`config.mk`:
```
export PLATFORM = ihp-sg13g2
export DESIGN_NAME = ninjin_ddr_port_flat
export DESIGN_NICKNAME = d
export VERILOG_FILES = /design/src/rtl/ninjin_ddr_port_if.sv /design/src/rtl/ninjin_ddr_port.sv /design/src/flat_wrapper.sv
export SDC_FILE = /design/constraint.sdc
export NUM_CORES = 1
export LEC_CHECK = 0
export ABC_AREA = 1
export BUFFER_PORTS_ARGS = -buffer_cell sg13g2_buf_4
export CAP_MARGIN = 20
export CORE_ASPECT_RATIO = 1.4
export CORE_MARGIN = 20
export CORE_UTILIZATION = 44
export CTS_CLUSTER_SIZE = 7
export DETAILED_ROUTE_END_ITERATION = 6
export PLACE_DENSITY_LB_ADDON = 0.05
export SETUP_SLACK_MARGIN = 0.05
export SYNTH_ARGS = -nofsm -noshare
export SYNTH_HDL_FRONTEND = slang
export SYNTH_SLANG_ARGS = --single-unit
export TNS_END_PERCENT = 20
```
`constraint.sdc`:
```
create_clock -name clk -period 2.1 [get_ports clk]
set_input_delay 0.105 -clock clk [delete_from_list [all_inputs] [get_ports clk]]
set_output_delay 0.105 -clock clk [all_outputs]
set_load 0.01 [all_outputs]
```
`src/rtl/ninjin_ddr_port_if.sv`:
```
// Burst request, buffer-side and memory-side signals of the ninjin DDR port.
// The slave modport is the port itself; master is the environment (buffer + memory).
interface ninjin_ddr_port_if #(
    parameter int WORDSIZE = 32,
    parameter int LSB      = 2,
    parameter int LWIDTH   = 12,
    parameter int BWIDTH   = 32
);
    logic                    ddr_req;
    logic                    ddr_mode;
    logic [WORDSIZE+LSB-1:0] ddr_base;
    logic [LWIDTH-1:0]       ddr_len;
    logic                    ddr_busy;
    logic                    ddr_we;
    logic [WORDSIZE-1:0]     ddr_waddr;
    logic [BWIDTH-1:0]       ddr_wdata;
    logic [WORDSIZE-1:0]     ddr_raddr;
    logic [BWIDTH-1:0]       ddr_rdata;
    logic [WORDSIZE+LSB-1:0] m_addr;
    logic                    m_rd;
    logic                    m_wr;
    logic [BWIDTH-1:0]       m_wdata;
    logic                    m_ready;
    logic                    m_rvalid;
    logic [BWIDTH-1:0]       m_rdata;

    modport slave (
        input  ddr_req, ddr_mode, ddr_base, ddr_len, ddr_rdata, m_ready, m_rvalid, m_rdata,
        output ddr_busy, ddr_we, ddr_waddr, ddr_wdata, ddr_raddr, m_addr, m_rd, m_wr, m_wdata
    );

    modport master (
        output ddr_req, ddr_mode, ddr_base, ddr_len, ddr_rdata, m_ready, m_rvalid, m_rdata,
        input  ddr_busy, ddr_we, ddr_waddr, ddr_wdata, ddr_raddr, m_addr, m_rd, m_wr, m_wdata
    );
endinterface

```
`src/rtl/ninjin_ddr_port.sv`:
```
// DDR-side burst responder: READ fills the buffer from memory, WRITE drains the
// buffer to memory through a small FIFO. All outputs come straight from registers.
module ninjin_ddr_port #(
    parameter int WORDSIZE        = 32,
    parameter int LSB             = 2,
    parameter int LWIDTH          = 12,
    parameter int BWIDTH          = 32,
    parameter int MAX_OUTSTANDING = 4,
    parameter int WFIFO_DEPTH     = 4
) (
    input logic             clk,
    input logic             rst,
    ninjin_ddr_port_if.slave bus
);
    localparam int AW = WORDSIZE + LSB;
    localparam int OW = $clog2(MAX_OUTSTANDING + 1);
    localparam int PW = $clog2(WFIFO_DEPTH);
    localparam int CW = $clog2(WFIFO_DEPTH + 1);

    typedef enum logic [1:0] {IDLE, READ, WRITE, DONE} state_t;

    state_t              state_q, state_d;
    logic [AW-1:0]       base_q, base_d;
    logic [LWIDTH-1:0]   len_q, len_d;
    logic [LWIDTH-1:0]   issue_q, issue_d, recv_q, recv_d;
    logic [LWIDTH-1:0]   rdc_q, rdc_d, wrc_q, wrc_d;
    logic [OW-1:0]       outst_q, outst_d;
    logic                rdv_q, rdv_d;  // buffer read address presented this cycle
    logic                cap_q, cap_d;  // buffer read data valid this cycle
    logic [PW-1:0]       wp_q, wp_d, rp_q, rp_d;
    logic [CW-1:0]       cnt_q, cnt_d;
    logic [BWIDTH-1:0]   fifo_q [WFIFO_DEPTH];

    logic                busy_q, busy_d, we_q, we_d, mrd_q, mrd_d, mwr_q, mwr_d;
    logic [WORDSIZE-1:0] waddr_q, waddr_d, raddr_q, raddr_d;
    logic [BWIDTH-1:0]   wdata_q, wdata_d, mwdata_q, mwdata_d;
    logic [AW-1:0]       maddr_q, maddr_d;

    logic                accept, ret, push, pop;
    logic [LWIDTH-1:0]   issue_n, wrc_n;
    logic [CW-1:0]       cnt_n;
    logic [PW-1:0]       rp_n;
    logic [WORDSIZE-1:0] base_word;

    assign base_word = base_q[AW-1:LSB];

    always_comb begin
        state_d  = state_q;
        base_d   = base_q;
        len_d    = len_q;
        issue_d  = issue_q;
        recv_d   = recv_q;
        rdc_d    = rdc_q;
        wrc_d    = wrc_q;
        outst_d  = outst_q;
        rdv_d    = 1'b0;
        cap_d    = 1'b0;
        wp_d     = wp_q;
        rp_d     = rp_q;
        cnt_d    = cnt_q;
        busy_d   = busy_q;
        we_d     = 1'b0;
        waddr_d  = '0;
        wdata_d  = '0;
        raddr_d  = '0;
        maddr_d  = '0;
        mrd_d    = 1'b0;
        mwr_d    = 1'b0;
        mwdata_d = '0;
        accept   = 1'b0;
        ret      = 1'b0;
        push     = 1'b0;
        pop      = 1'b0;
        issue_n  = issue_q;
        wrc_n    = wrc_q;
        cnt_n    = cnt_q;
        rp_n     = rp_q;

        case (state_q)
            IDLE: begin
                if (bus.ddr_req) begin
                    base_d  = bus.ddr_base;
                    len_d   = bus.ddr_len;
                    busy_d  = 1'b1;
                    issue_d = '0;
                    recv_d  = '0;
                    rdc_d   = '0;
                    wrc_d   = '0;
                    outst_d = '0;
                    wp_d    = '0;
                    rp_d    = '0;
                    cnt_d   = '0;
                    if (bus.ddr_len == '0) state_d = DONE;
                    else                   state_d = bus.ddr_mode ? WRITE : READ;
                end
            end
            READ: begin
                accept  = mrd_q & bus.m_ready;
                // A return with nothing outstanding is stale traffic from before a reset.
                ret     = bus.m_rvalid && (outst_q != '0);
                issue_n = issue_q + LWIDTH'(accept);
                issue_d = issue_n;
                outst_d = outst_q + OW'(accept) - OW'(ret);
                if (ret) begin
                    we_d    = 1'b1;
                    waddr_d = base_word + WORDSIZE'(recv_q);
                    wdata_d = bus.m_rdata;
                    recv_d  = recv_q + LWIDTH'(1);
                end
                if (mrd_q && !bus.m_ready) begin
                    mrd_d   = 1'b1;
                    maddr_d = maddr_q;
                end else if (issue_n < len_q && outst_d < OW'(MAX_OUTSTANDING)) begin
                    mrd_d   = 1'b1;
                    maddr_d = base_q + (AW'(issue_n) << LSB);
                end
                if (recv_d == len_q) state_d = DONE;
            end
            WRITE: begin
                pop   = mwr_q & bus.m_ready;
                push  = cap_q;
                wrc_n = wrc_q + LWIDTH'(pop);
                wrc_d = wrc_n;
                rp_n  = rp_q + PW'(pop);
                rp_d  = rp_n;
                if (push) wp_d = wp_q + PW'(1);
                cnt_n = cnt_q + CW'(push) - CW'(pop);
                cnt_d = cnt_n;
                // Head is presented from the register stage; bypass when the FIFO was empty.
                if (cnt_n != '0) begin
                    mwr_d    = 1'b1;
                    mwdata_d = ((cnt_q - CW'(pop)) == '0) ? bus.ddr_rdata : fifo_q[rp_n];
                    maddr_d  = base_q + (AW'(wrc_n) << LSB);
                end
                cap_d = rdv_q;
                if (rdc_q < len_q && (int'(cnt_n) + int'(rdv_q)) < WFIFO_DEPTH) begin
                    rdv_d   = 1'b1;
                    raddr_d = base_word + WORDSIZE'(rdc_q);
                    rdc_d   = rdc_q + LWIDTH'(1);
                end
                if (wrc_n == len_q) state_d = DONE;
            end
            DONE: begin
                busy_d  = 1'b0;
                state_d = IDLE;
            end
            default: state_d = IDLE;
        endcase
    end

    always_ff @(posedge clk) begin
        if (rst) begin
            state_q  <= IDLE;
            base_q   <= '0;
            len_q    <= '0;
            issue_q  <= '0;
            recv_q   <= '0;
            rdc_q    <= '0;
            wrc_q    <= '0;
            outst_q  <= '0;
            rdv_q    <= 1'b0;
            cap_q    <= 1'b0;
            wp_q     <= '0;
            rp_q     <= '0;
            cnt_q    <= '0;
            busy_q   <= 1'b0;
            we_q     <= 1'b0;
            waddr_q  <= '0;
            wdata_q  <= '0;
            raddr_q  <= '0;
            maddr_q  <= '0;
            mrd_q    <= 1'b0;
            mwr_q    <= 1'b0;
            mwdata_q <= '0;
        end else begin
            state_q  <= state_d;
            base_q   <= base_d;
            len_q    <= len_d;
            issue_q  <= issue_d;
            recv_q   <= recv_d;
            rdc_q    <= rdc_d;
            wrc_q    <= wrc_d;
            outst_q  <= outst_d;
            rdv_q    <= rdv_d;
            cap_q    <= cap_d;
            wp_q     <= wp_d;
            rp_q     <= rp_d;
            cnt_q    <= cnt_d;
            busy_q   <= busy_d;
            we_q     <= we_d;
            waddr_q  <= waddr_d;
            wdata_q  <= wdata_d;
            raddr_q  <= raddr_d;
            maddr_q  <= maddr_d;
            mrd_q    <= mrd_d;
            mwr_q    <= mwr_d;
            mwdata_q <= mwdata_d;
        end
    end

    always_ff @(posedge clk) begin
        if (push) fifo_q[wp_q] <= bus.ddr_rdata;
    end

    assign bus.ddr_busy  = busy_q;
    assign bus.ddr_we    = we_q;
    assign bus.ddr_waddr = waddr_q;
    assign bus.ddr_wdata = wdata_q;
    assign bus.ddr_raddr = raddr_q;
    assign bus.m_addr    = maddr_q;
    assign bus.m_rd      = mrd_q;
    assign bus.m_wr      = mwr_q;
    assign bus.m_wdata   = mwdata_q;
endmodule

```
`src/flat_wrapper.sv`:
```
// flat-port wrapper written by rule: the top's interface ports become plain ports
module ninjin_ddr_port_flat 
#(
    parameter int WORDSIZE        = 32,
    parameter int LSB             = 2,
    parameter int LWIDTH          = 12,
    parameter int BWIDTH          = 32,
    parameter int MAX_OUTSTANDING = 4,
    parameter int WFIFO_DEPTH     = 4
)
  (clk, rst, bus_ddr_req, bus_ddr_mode, bus_ddr_base, bus_ddr_len, bus_ddr_rdata, bus_m_ready, bus_m_rvalid, bus_m_rdata, bus_ddr_busy, bus_ddr_we, bus_ddr_waddr, bus_ddr_wdata, bus_ddr_raddr, bus_m_addr, bus_m_rd, bus_m_wr, bus_m_wdata);
  ninjin_ddr_port_if #(.WORDSIZE(WORDSIZE), .LSB(LSB), .LWIDTH(LWIDTH), .BWIDTH(BWIDTH)) bus_i ();
  input logic clk;
  input logic rst;
  input wire logic [$bits(bus_i.ddr_req)-1:0] bus_ddr_req;
  input wire logic [$bits(bus_i.ddr_mode)-1:0] bus_ddr_mode;
  input wire logic [$bits(bus_i.ddr_base)-1:0] bus_ddr_base;
  input wire logic [$bits(bus_i.ddr_len)-1:0] bus_ddr_len;
  input wire logic [$bits(bus_i.ddr_rdata)-1:0] bus_ddr_rdata;
  input wire logic [$bits(bus_i.m_ready)-1:0] bus_m_ready;
  input wire logic [$bits(bus_i.m_rvalid)-1:0] bus_m_rvalid;
  input wire logic [$bits(bus_i.m_rdata)-1:0] bus_m_rdata;
  output wire logic [$bits(bus_i.ddr_busy)-1:0] bus_ddr_busy;
  output wire logic [$bits(bus_i.ddr_we)-1:0] bus_ddr_we;
  output wire logic [$bits(bus_i.ddr_waddr)-1:0] bus_ddr_waddr;
  output wire logic [$bits(bus_i.ddr_wdata)-1:0] bus_ddr_wdata;
  output wire logic [$bits(bus_i.ddr_raddr)-1:0] bus_ddr_raddr;
  output wire logic [$bits(bus_i.m_addr)-1:0] bus_m_addr;
  output wire logic [$bits(bus_i.m_rd)-1:0] bus_m_rd;
  output wire logic [$bits(bus_i.m_wr)-1:0] bus_m_wr;
  output wire logic [$bits(bus_i.m_wdata)-1:0] bus_m_wdata;
  assign bus_i.ddr_req = bus_ddr_req;
  assign bus_i.ddr_mode = bus_ddr_mode;
  assign bus_i.ddr_base = bus_ddr_base;
  assign bus_i.ddr_len = bus_ddr_len;
  assign bus_i.ddr_rdata = bus_ddr_rdata;
  assign bus_i.m_ready = bus_m_ready;
  assign bus_i.m_rvalid = bus_m_rvalid;
  assign bus_i.m_rdata = bus_m_rdata;
  assign bus_ddr_busy = bus_i.ddr_busy;
  assign bus_ddr_we = bus_i.ddr_we;
  assign bus_ddr_waddr = bus_i.ddr_waddr;
  assign bus_ddr_wdata = bus_i.ddr_wdata;
  assign bus_ddr_raddr = bus_i.ddr_raddr;
  assign bus_m_addr = bus_i.m_addr;
  assign bus_m_rd = bus_i.m_rd;
  assign bus_m_wr = bus_i.m_wr;
  assign bus_m_wdata = bus_i.m_wdata;
  ninjin_ddr_port #(.WORDSIZE(WORDSIZE), .LSB(LSB), .LWIDTH(LWIDTH), .BWIDTH(BWIDTH), .MAX_OUTSTANDING(MAX_OUTSTANDING), .WFIFO_DEPTH(WFIFO_DEPTH)) u_core (.clk(clk), .rst(rst), .bus(bus_i));
endmodule
```
### Word level (Yosys, flattened, before mapping)

Memory sizes are Yosys's and may differ from the RTL's.
Cells that the tools add are included.

* flip-flop bits (word level): 274
* RAM bits: 128
* output and inout port bits: 166
* logic and storage cells: 122
* memories: 1

* add/sub/neg operators: 16
* $lt $le $gt $ge: 4
* equality and inequality tests: 11
* muxes and demuxes: 36
* bitwise gates (word level): 7
* reductions and logical operators: 25

Memory list
* u_core.fifo_q: words 4, bits a word 32, read ports 1, clocked after Yosys merged registers in 0, wr ports 1, RTL line ninjin_ddr_port.sv:32 `logic [BWIDTH-1:0] fifo_q [WFIFO_DEPTH];`

Operator list (count)
* $mux 34: 3
* $pmux 12 s2: 4
* $add 34x14->34: 2
* $pmux 34 s2: 1
* $add 32x12->32: 2
* $mux 12: 4
* $lt 32x4->1 const B: 1
* $mux 32: 1
* $add 12x1->12: 2
* $add 12x1->12 const B: 2
* $eq 12x12->1: 2
* $lt 12x12->1: 2
* $mux 2: 7
* $logic_not 12->1: 1
* $pmux 3 s2: 2
* $mux 1: 9
* $reduce_and 3->1: 3
* $reduce_or 3->1: 3
* $sub 3x1->3: 3
* $ne 2x1->1 const B: 4
* $pmux 2 s2: 2
* $pmux 2 s4: 1
* $reduce_and 2->1: 4
* $add 3x1->3: 2
* other kinds (18): 32

### Longest topological paths before layout

* depth in word-level cells: 8
* gate-level depth with buffers: 30

### Worst setup path before layout

Ideal clock, no wire load.

* path type: register to register
* from: register u_core.mwr_q (netlist: u_core.bus.m_wr)
* to: register u_core.maddr_q[33] (netlist: u_core.bus.m_addr[33])
* setup time: 0.118 ns
* arrival time: 2.256 ns
* setup slack: -0.273 ns
* cell stages (with the launch flop): 25
* buffers on the path: 5
* period minus slack after synthesis: 2.373 ns
* path through: dfrbpq_1 -> nand2_2 -> buf_4 -> nor3_2 -> nand4_1 -> buf_4 -> nand2b_2 -> nand3b_1 -> buf_4 -> nand3b_1 -> nand2b_1 -> xor2_1 -> xnor2_1 -> nand3_1 -> buf_4 -> nand2_2 -> nand3_1 -> nor2b_2 -> buf_8 -> nand2_1 -> nand2_1 -> nand3_1 -> nand2_1 -> nor2b_2 -> nor2b_2

* longest elaborated chain between the ends: 5
* elaborated cells on any way between the ends: 7
* classes of those cells: add/sub: 3; mux: 2; bitwise: 1; reduce/logical: 1

Ends and longest elaborated chain
* start: declaration: RTL line ninjin_ddr_port.sv:34 `logic busy_q, busy_d, we_q, we_d, mrd_q, mrd_d, mwr_q, mwr_d;`
* start signal: assignment: RTL line ninjin_ddr_port.sv:196 `mwr_q <= mwr_d;`
* $and 1x1->1 (*): RTL line ninjin_ddr_port.sv:120 `pop = mwr_q & bus.m_ready;`
* $add 12x1->12 or $sub 3x1->3 (tied branches): RTL line ninjin_ddr_port.sv:122, ninjin_ddr_port.sv:127
* $add 34x14->34 or $reduce_bool 3->1 (tied branches): RTL line ninjin_ddr_port.sv:133, ninjin_ddr_port.sv:130
* $mux 34 (*): RTL line ninjin_ddr_port.sv:130 `if (cnt_n != '0) begin`
* $pmux 34 s2 (*): RTL line ninjin_ddr_port.sv:79 `case (state_q)`
* end signal: assignment: RTL line ninjin_ddr_port.sv:194 `maddr_q <= maddr_d;`
* end: declaration: RTL line ninjin_ddr_port.sv:37 `logic [AW-1:0] maddr_q, maddr_d;`

Every way passes the cells marked *; elsewhere a longest branch is shown, timed or not.
A chain may end at the register's enable or synchronous reset.

### Worst setup path after layout

* from: register u_core.mwr_q (netlist: u_core.bus.m_wr)
* to: register u_core.maddr_q[31] (netlist: u_core.bus.m_addr[31])

Same word-level chain as after synthesis.

==> insert_results.sql <==
INSERT INTO impl_metrics (metric_group, metric, value, unit) VALUES
('finish', 'design.final.nets', '3933', ''),
('power', 'power.leakage', '2340', 'nW'),
('die', 'tap_cells', '0', ''),
('clock_network', 'cts-root-buf', 'sg13g2_buf_16', ''),
('sta', 'drv_slew', '0', ''),
('setup_path', 'cp_data_arrival_time', '2820', 'ps'),
('clock_network', 'clock_sink_count', '402', ''),
('detailed_routing', 'vias_per_cell', '5.41', ''),
('synth', 'syn_std_cell_area', '38300', 'um2'),
('die', 'core_area', '85700', 'um2'),
('sta', 'period_minus_slack', '2630', 'ps'),
('synth', 'yosysUniqueCellTypes', '34', ''),
('power', 'max-vdd-ir-drop', '10500', 'uV'),
('sta', 'slew_margin_rel', '84.0', '%'),
('global_route', 'antenna_found_initial', '0', ''),
('setup_path', 'worst-endpoint-required', '2290', 'ps'),
('die', 'initial_core_util', '44.7', '%'),
('clock_network', 'cts.path.max_buffers', '3', ''),
('detailed_routing', 'vias', '20675', ''),
('synth', 'ys_seq_area_share', '51.4', '%'),
('die', 'die_y', '389', 'um'),
('clock_network', 'worst_setup_hold_path_clk_slew', '20', 'ps'),
('setup_path', 'worst-r2r-cell-count', '29', ''),
('synth', 'synth-warning-count', '1', ''),
('sta', 'fanout_violations', '1', ''),
('die', 'num_io_pins', '282', ''),
('sta', 'setup_viol_count_final', '68', ''),
('clock_network', 'cts_inserted_buffers', '75', ''),
('sta', 'rsz0062_at_grt', 'yes', ''),
('synth', 'synth_cells', '2560', ''),
('setup_path', 'cp.depth', '29', ''),
('outcome', 'status', 'finished, violations left', ''),
('place', 'place.gp.congestion', '0.540', ''),
('synth', 'syn_area_per_cell', '15.0', 'um2'),
('setup_path', 'critical_path_source_type', 'flop', ''),
('detailed_routing', 'route.antenna.remaining_nets', '0', ''),
('finish', 'non_filler_instances', '3825', ''),
('global_route', 'global_route.overflow_total', '0', ''),
('die', 'die_width', '289', 'um'),
('setup_path', 'cp_max_fo', '4', ''),
('outcome', 'failing_checks', 'max-fanout violations, negative setup slack', ''),
('synth', 'synth_seq_cells', '402', ''),
('setup_path', 'worstSetupPathType', 'reg -> reg', ''),
('die', 'fp.dieArea', '113000', 'um2'),
('detailed_routing', 'drt_pre_antenna_iters', '5', ''),
('die', 'rows', '91', ''),
('setup_path', 'critPathMaxStageDelay', '180', 'ps'),
('detailed_routing', 'route.detailed.drc', '0', ''),
('finish', 'layout-area-overhead-vs-synth', '42.1', '%'),
('clock_network', 'htree_levels', '4', ''),
('detailed_routing', 'first_iter_violations', '1154', ''),
('detailed_routing', 'wirelength', '99.2', 'mm'),
('power', 'powerDensity', '396', 'nW/um2'),
('sta', 'post-route-worst-setup-slack', '-528', 'ps'),
('clock_network', 'insertion_delay', '320', 'ps'),
('place', 'place_inst', '3530', ''),
('clock_network', 'cts_tree', 'done', ''),
('detailed_routing', 'detail_route.wl_per_cell', '25.9', 'um'),
('setup_path', 'most_used_cell_along_the_critical_path', 'sg13g2_nand2_2', ''),
('sta', 'final.period_utilization', '125', '%'),
('sta', 'whs', '51.6', 'ps'),
('global_route', 'largest_net_degree_at_the_start_of_global_routing', '17', ''),
('sta', 'fin_setup_tns', '-17400', 'ps'),
('place', 'dp_hpwl', '76.8', 'mm'),
('setup_path', 'setup.worst_path.end_class', 'flop', ''),
('sta', 'fmax', '380', 'MHz'),
('global_route', 'global_route.usage.total', '11.3', '%'),
('flow_run', 'max_cap_viol_count', '0', ''),
('finish', 'post-route-util', '63.6', '%'),
('sta', 'final-hold-violation-count', '0', ''),
('setup_path', 'timing.critical_path.max_delay_family', 'simple AND/OR/NAND/NOR gates', ''),
('place', 'buffer_ports.inserted', '281', ''),
('sta', 'worst_margin_pin_slew', '402', 'ps'),
('finish', 'insertedDiodeCount', '0', ''),
('global_route', 'via_count_of_the_first_global_routing_pass', '20776', ''),
('place', 'pre_cts_slack', '-498', 'ps'),
('sta', 'skew', '8.99', 'ps'),
('finish', 'post_route_cells_drive_above_1_share', '16.7', '%'),
('setup_path', 'cp.buffers_inverters', '4', ''),
('worst_hold_path', 'min-delay-path-class', 'in -> reg', ''),
('global_route', 'grt_first_pass_wirelength', '148', 'mm'),
('worst_hold_path', 'holdPathStages', '3', ''),
('finish', 'layout.filler_cells', '4457', ''),
('setup_path', 'critPathSlowestCell', 'sg13g2_dfrbpq_2', '');
==> kinds of logic (layout without fill, tap and decap cells) <==
family	after synthesis	count (layout)	synth area share, %
AOI/OAI and AO/OA	558	558	14.0
buffers and inverters	423	1287	7.49
other	1	402	0.0189
and+or+nand+nor	1079	1079	23.5
DFF	402	402	51.4
xor gates and xnor gates	97	97	3.67
==> metal layers <==
| metal | GRT usage (%) | routed length [um] | vias up | part of all wire [%] |
|---|---|---|---|---|
| Metal1 | - | - | 10769 | - |
| Metal3 | 17.3 | 41500 | 637 | 42 |
| Metal4 | 0.523 | 4850 | 9 | 4.9 |
| Metal5 | 0 | 55 | - | 0.055 |
| Metal2 | 28.6 | 52800 | 9260 | 53 |
==> registers in the layout (all words and copies together) (netlist names), 2 cells and up <==
register / cells
u_core.base_q: 34
u_core.fifo_q: 128
u_core.wp_q: 2
u_core.issue_q: 12
u_core.bus.m_wdata: 32
u_core.state_q: 2
u_core.rdc_q: 12
u_core.recv_q: 12
u_core.len_q: 12
u_core.cnt_q: 3
u_core.outst_q: 3
u_core.bus.ddr_raddr: 32
u_core.rp_q: 2
u_core.bus.m_addr: 34
u_core.bus.ddr_wdata: 32
u_core.bus.ddr_waddr: 32
u_core.wrc_q: 12
==> cells in the final DEF (no fill, tap or decap), types with 17 or more instances in the layout <==
| cell | n |
|---|---|
| sg13g2_tiehi | 402 |
| sg13g2_nor3_2 | 20 |
| sg13g2_o21ai_1 | 198 |
| sg13g2_nor2b_1 | 44 |
| sg13g2_nor3_1 | 37 |
| sg13g2_buf_4 | 300 |
| sg13g2_nand2_2 | 59 |
| sg13g2_nand3_1 | 139 |
| sg13g2_dlygate4sd3_1 | 99 |
| sg13g2_nor2_2 | 31 |
| sg13g2_xor2_1 | 24 |
| sg13g2_buf_1 | 512 |
| sg13g2_inv_1 | 203 |
| sg13g2_nand2_1 | 289 |
| sg13g2_a21oi_2 | 31 |
| sg13g2_buf_2 | 56 |
| sg13g2_buf_8 | 17 |
| sg13g2_a21oi_1 | 235 |
| sg13g2_xnor2_1 | 73 |
| sg13g2_buf_16 | 83 |
| sg13g2_a21o_1 | 39 |
| sg13g2_nand2b_1 | 161 |
| sg13g2_a22oi_1 | 47 |
| sg13g2_dfrbpq_1 | 397 |
| sg13g2_nor2_1 | 239 |
==> through the flow <==
| stage | instance area, um2 | total power [mW] |
|---|---|---|
| 2_1_floorplan | 41300 | 12.1 |
| 4_1_cts | 54000 | 21.6 |
| 5_1_grt | 54500 | 22.3 |
| 3_3_place_gp | 47600 | 13.1 |
| 3_5_place_dp | 47600 | 13.2 |
| 6_report | 54500 | 21.6 |
==> cell usage after synthesis <==
cell / count / area, um2
sg13g2_nand2b_1: 162 / 1470
sg13g2_nand2_2: 28 / 305
sg13g2_buf_4: 12 / 174
sg13g2_nand4_1: 12 / 131
sg13g2_nor4_2: 2 / 43.5
sg13g2_dfrbpq_1: 402 / 19700
sg13g2_and2_1: 8 / 72.6
sg13g2_nand2_1: 320 / 2320
sg13g2_a21oi_1: 262 / 2380
sg13g2_xnor2_1: 73 / 1060
sg13g2_nor4_1: 11 / 120
sg13g2_inv_1: 213 / 1160
sg13g2_buf_8: 5 / 118
sg13g2_nand2b_2: 4 / 58.1
sg13g2_nand3_1: 139 / 1260
sg13g2_a22oi_1: 47 / 510
sg13g2_buf_1: 180 / 1310
sg13g2_nor2_1: 258 / 1870
sg13g2_tiehi: 1 / 7.26
sg13g2_nand3b_1: 8 / 102
sg13g2_nor2b_2: 9 / 114
sg13g2_nor3_2: 5 / 81.6
sg13g2_a21o_1: 39 / 495
sg13g2_inv_2: 4 / 29.0
sg13g2_nor3_1: 52 / 472
sg13g2_buf_2: 7 / 63.5
sg13g2_and3_1: 3 / 38.1
sg13g2_a221oi_1: 8 / 116
sg13g2_nor2_2: 12 / 131
sg13g2_xor2_1: 24 / 348
sg13g2_nor2b_1: 46 / 417
sg13g2_inv_4: 2 / 21.8
sg13g2_a21oi_2: 4 / 58.1
sg13g2_o21ai_1: 198 / 1800
==> cell type report <==
type | count | area, um2 | share of cell area, %
clock buffers | 84 | 3700 | 6.79
clock inverters | 1 | 10.9 | 0.0200
inverters | 219 | 1230 | 2.26
multi-input cells | 1734 | 16200 | 29.8
flip-flops and latches | 402 | 19700 | 36.2
tie cells | 402 | 2920 | 5.36
repair buffers | 983 | 10700 | 19.6
==> worst paths after layout <==
path                        start                    end  slack [ps]
setup / recovery  u_core.bus.m_wr  u_core.bus.m_addr[31]        -530
hold / removal     bus_ddr_len[1]        u_core.len_q[1]          50
setup reg to reg  u_core.bus.m_wr  u_core.bus.m_addr[31]        -530
hold reg to reg      u_core.rdv_q           u_core.cap_q         280
==> report_power, final <==
group / internal [mW] / switching [mW]
logic: 1.04 / 1.46
clock network: 5.61 / 2.61
registers: 10.6 / 0.258
==> worst reg2reg max path: cells and delay by family (launching register included) <==
family	cells	stage delay, ps
buf+inv	4	440
flops	1	180
simple gates	24	1790
xor+xnor	1	130
==> timing repair <==
item	CTS	global route
pin swaps	38	58
hold buffers	99	0
gates resized for setup	83	80
setup buffers	92	35
endpoints found under the setup margin	84	102
endpoints found under the hold margin	191	0
(Power assumes the default switching activity.)
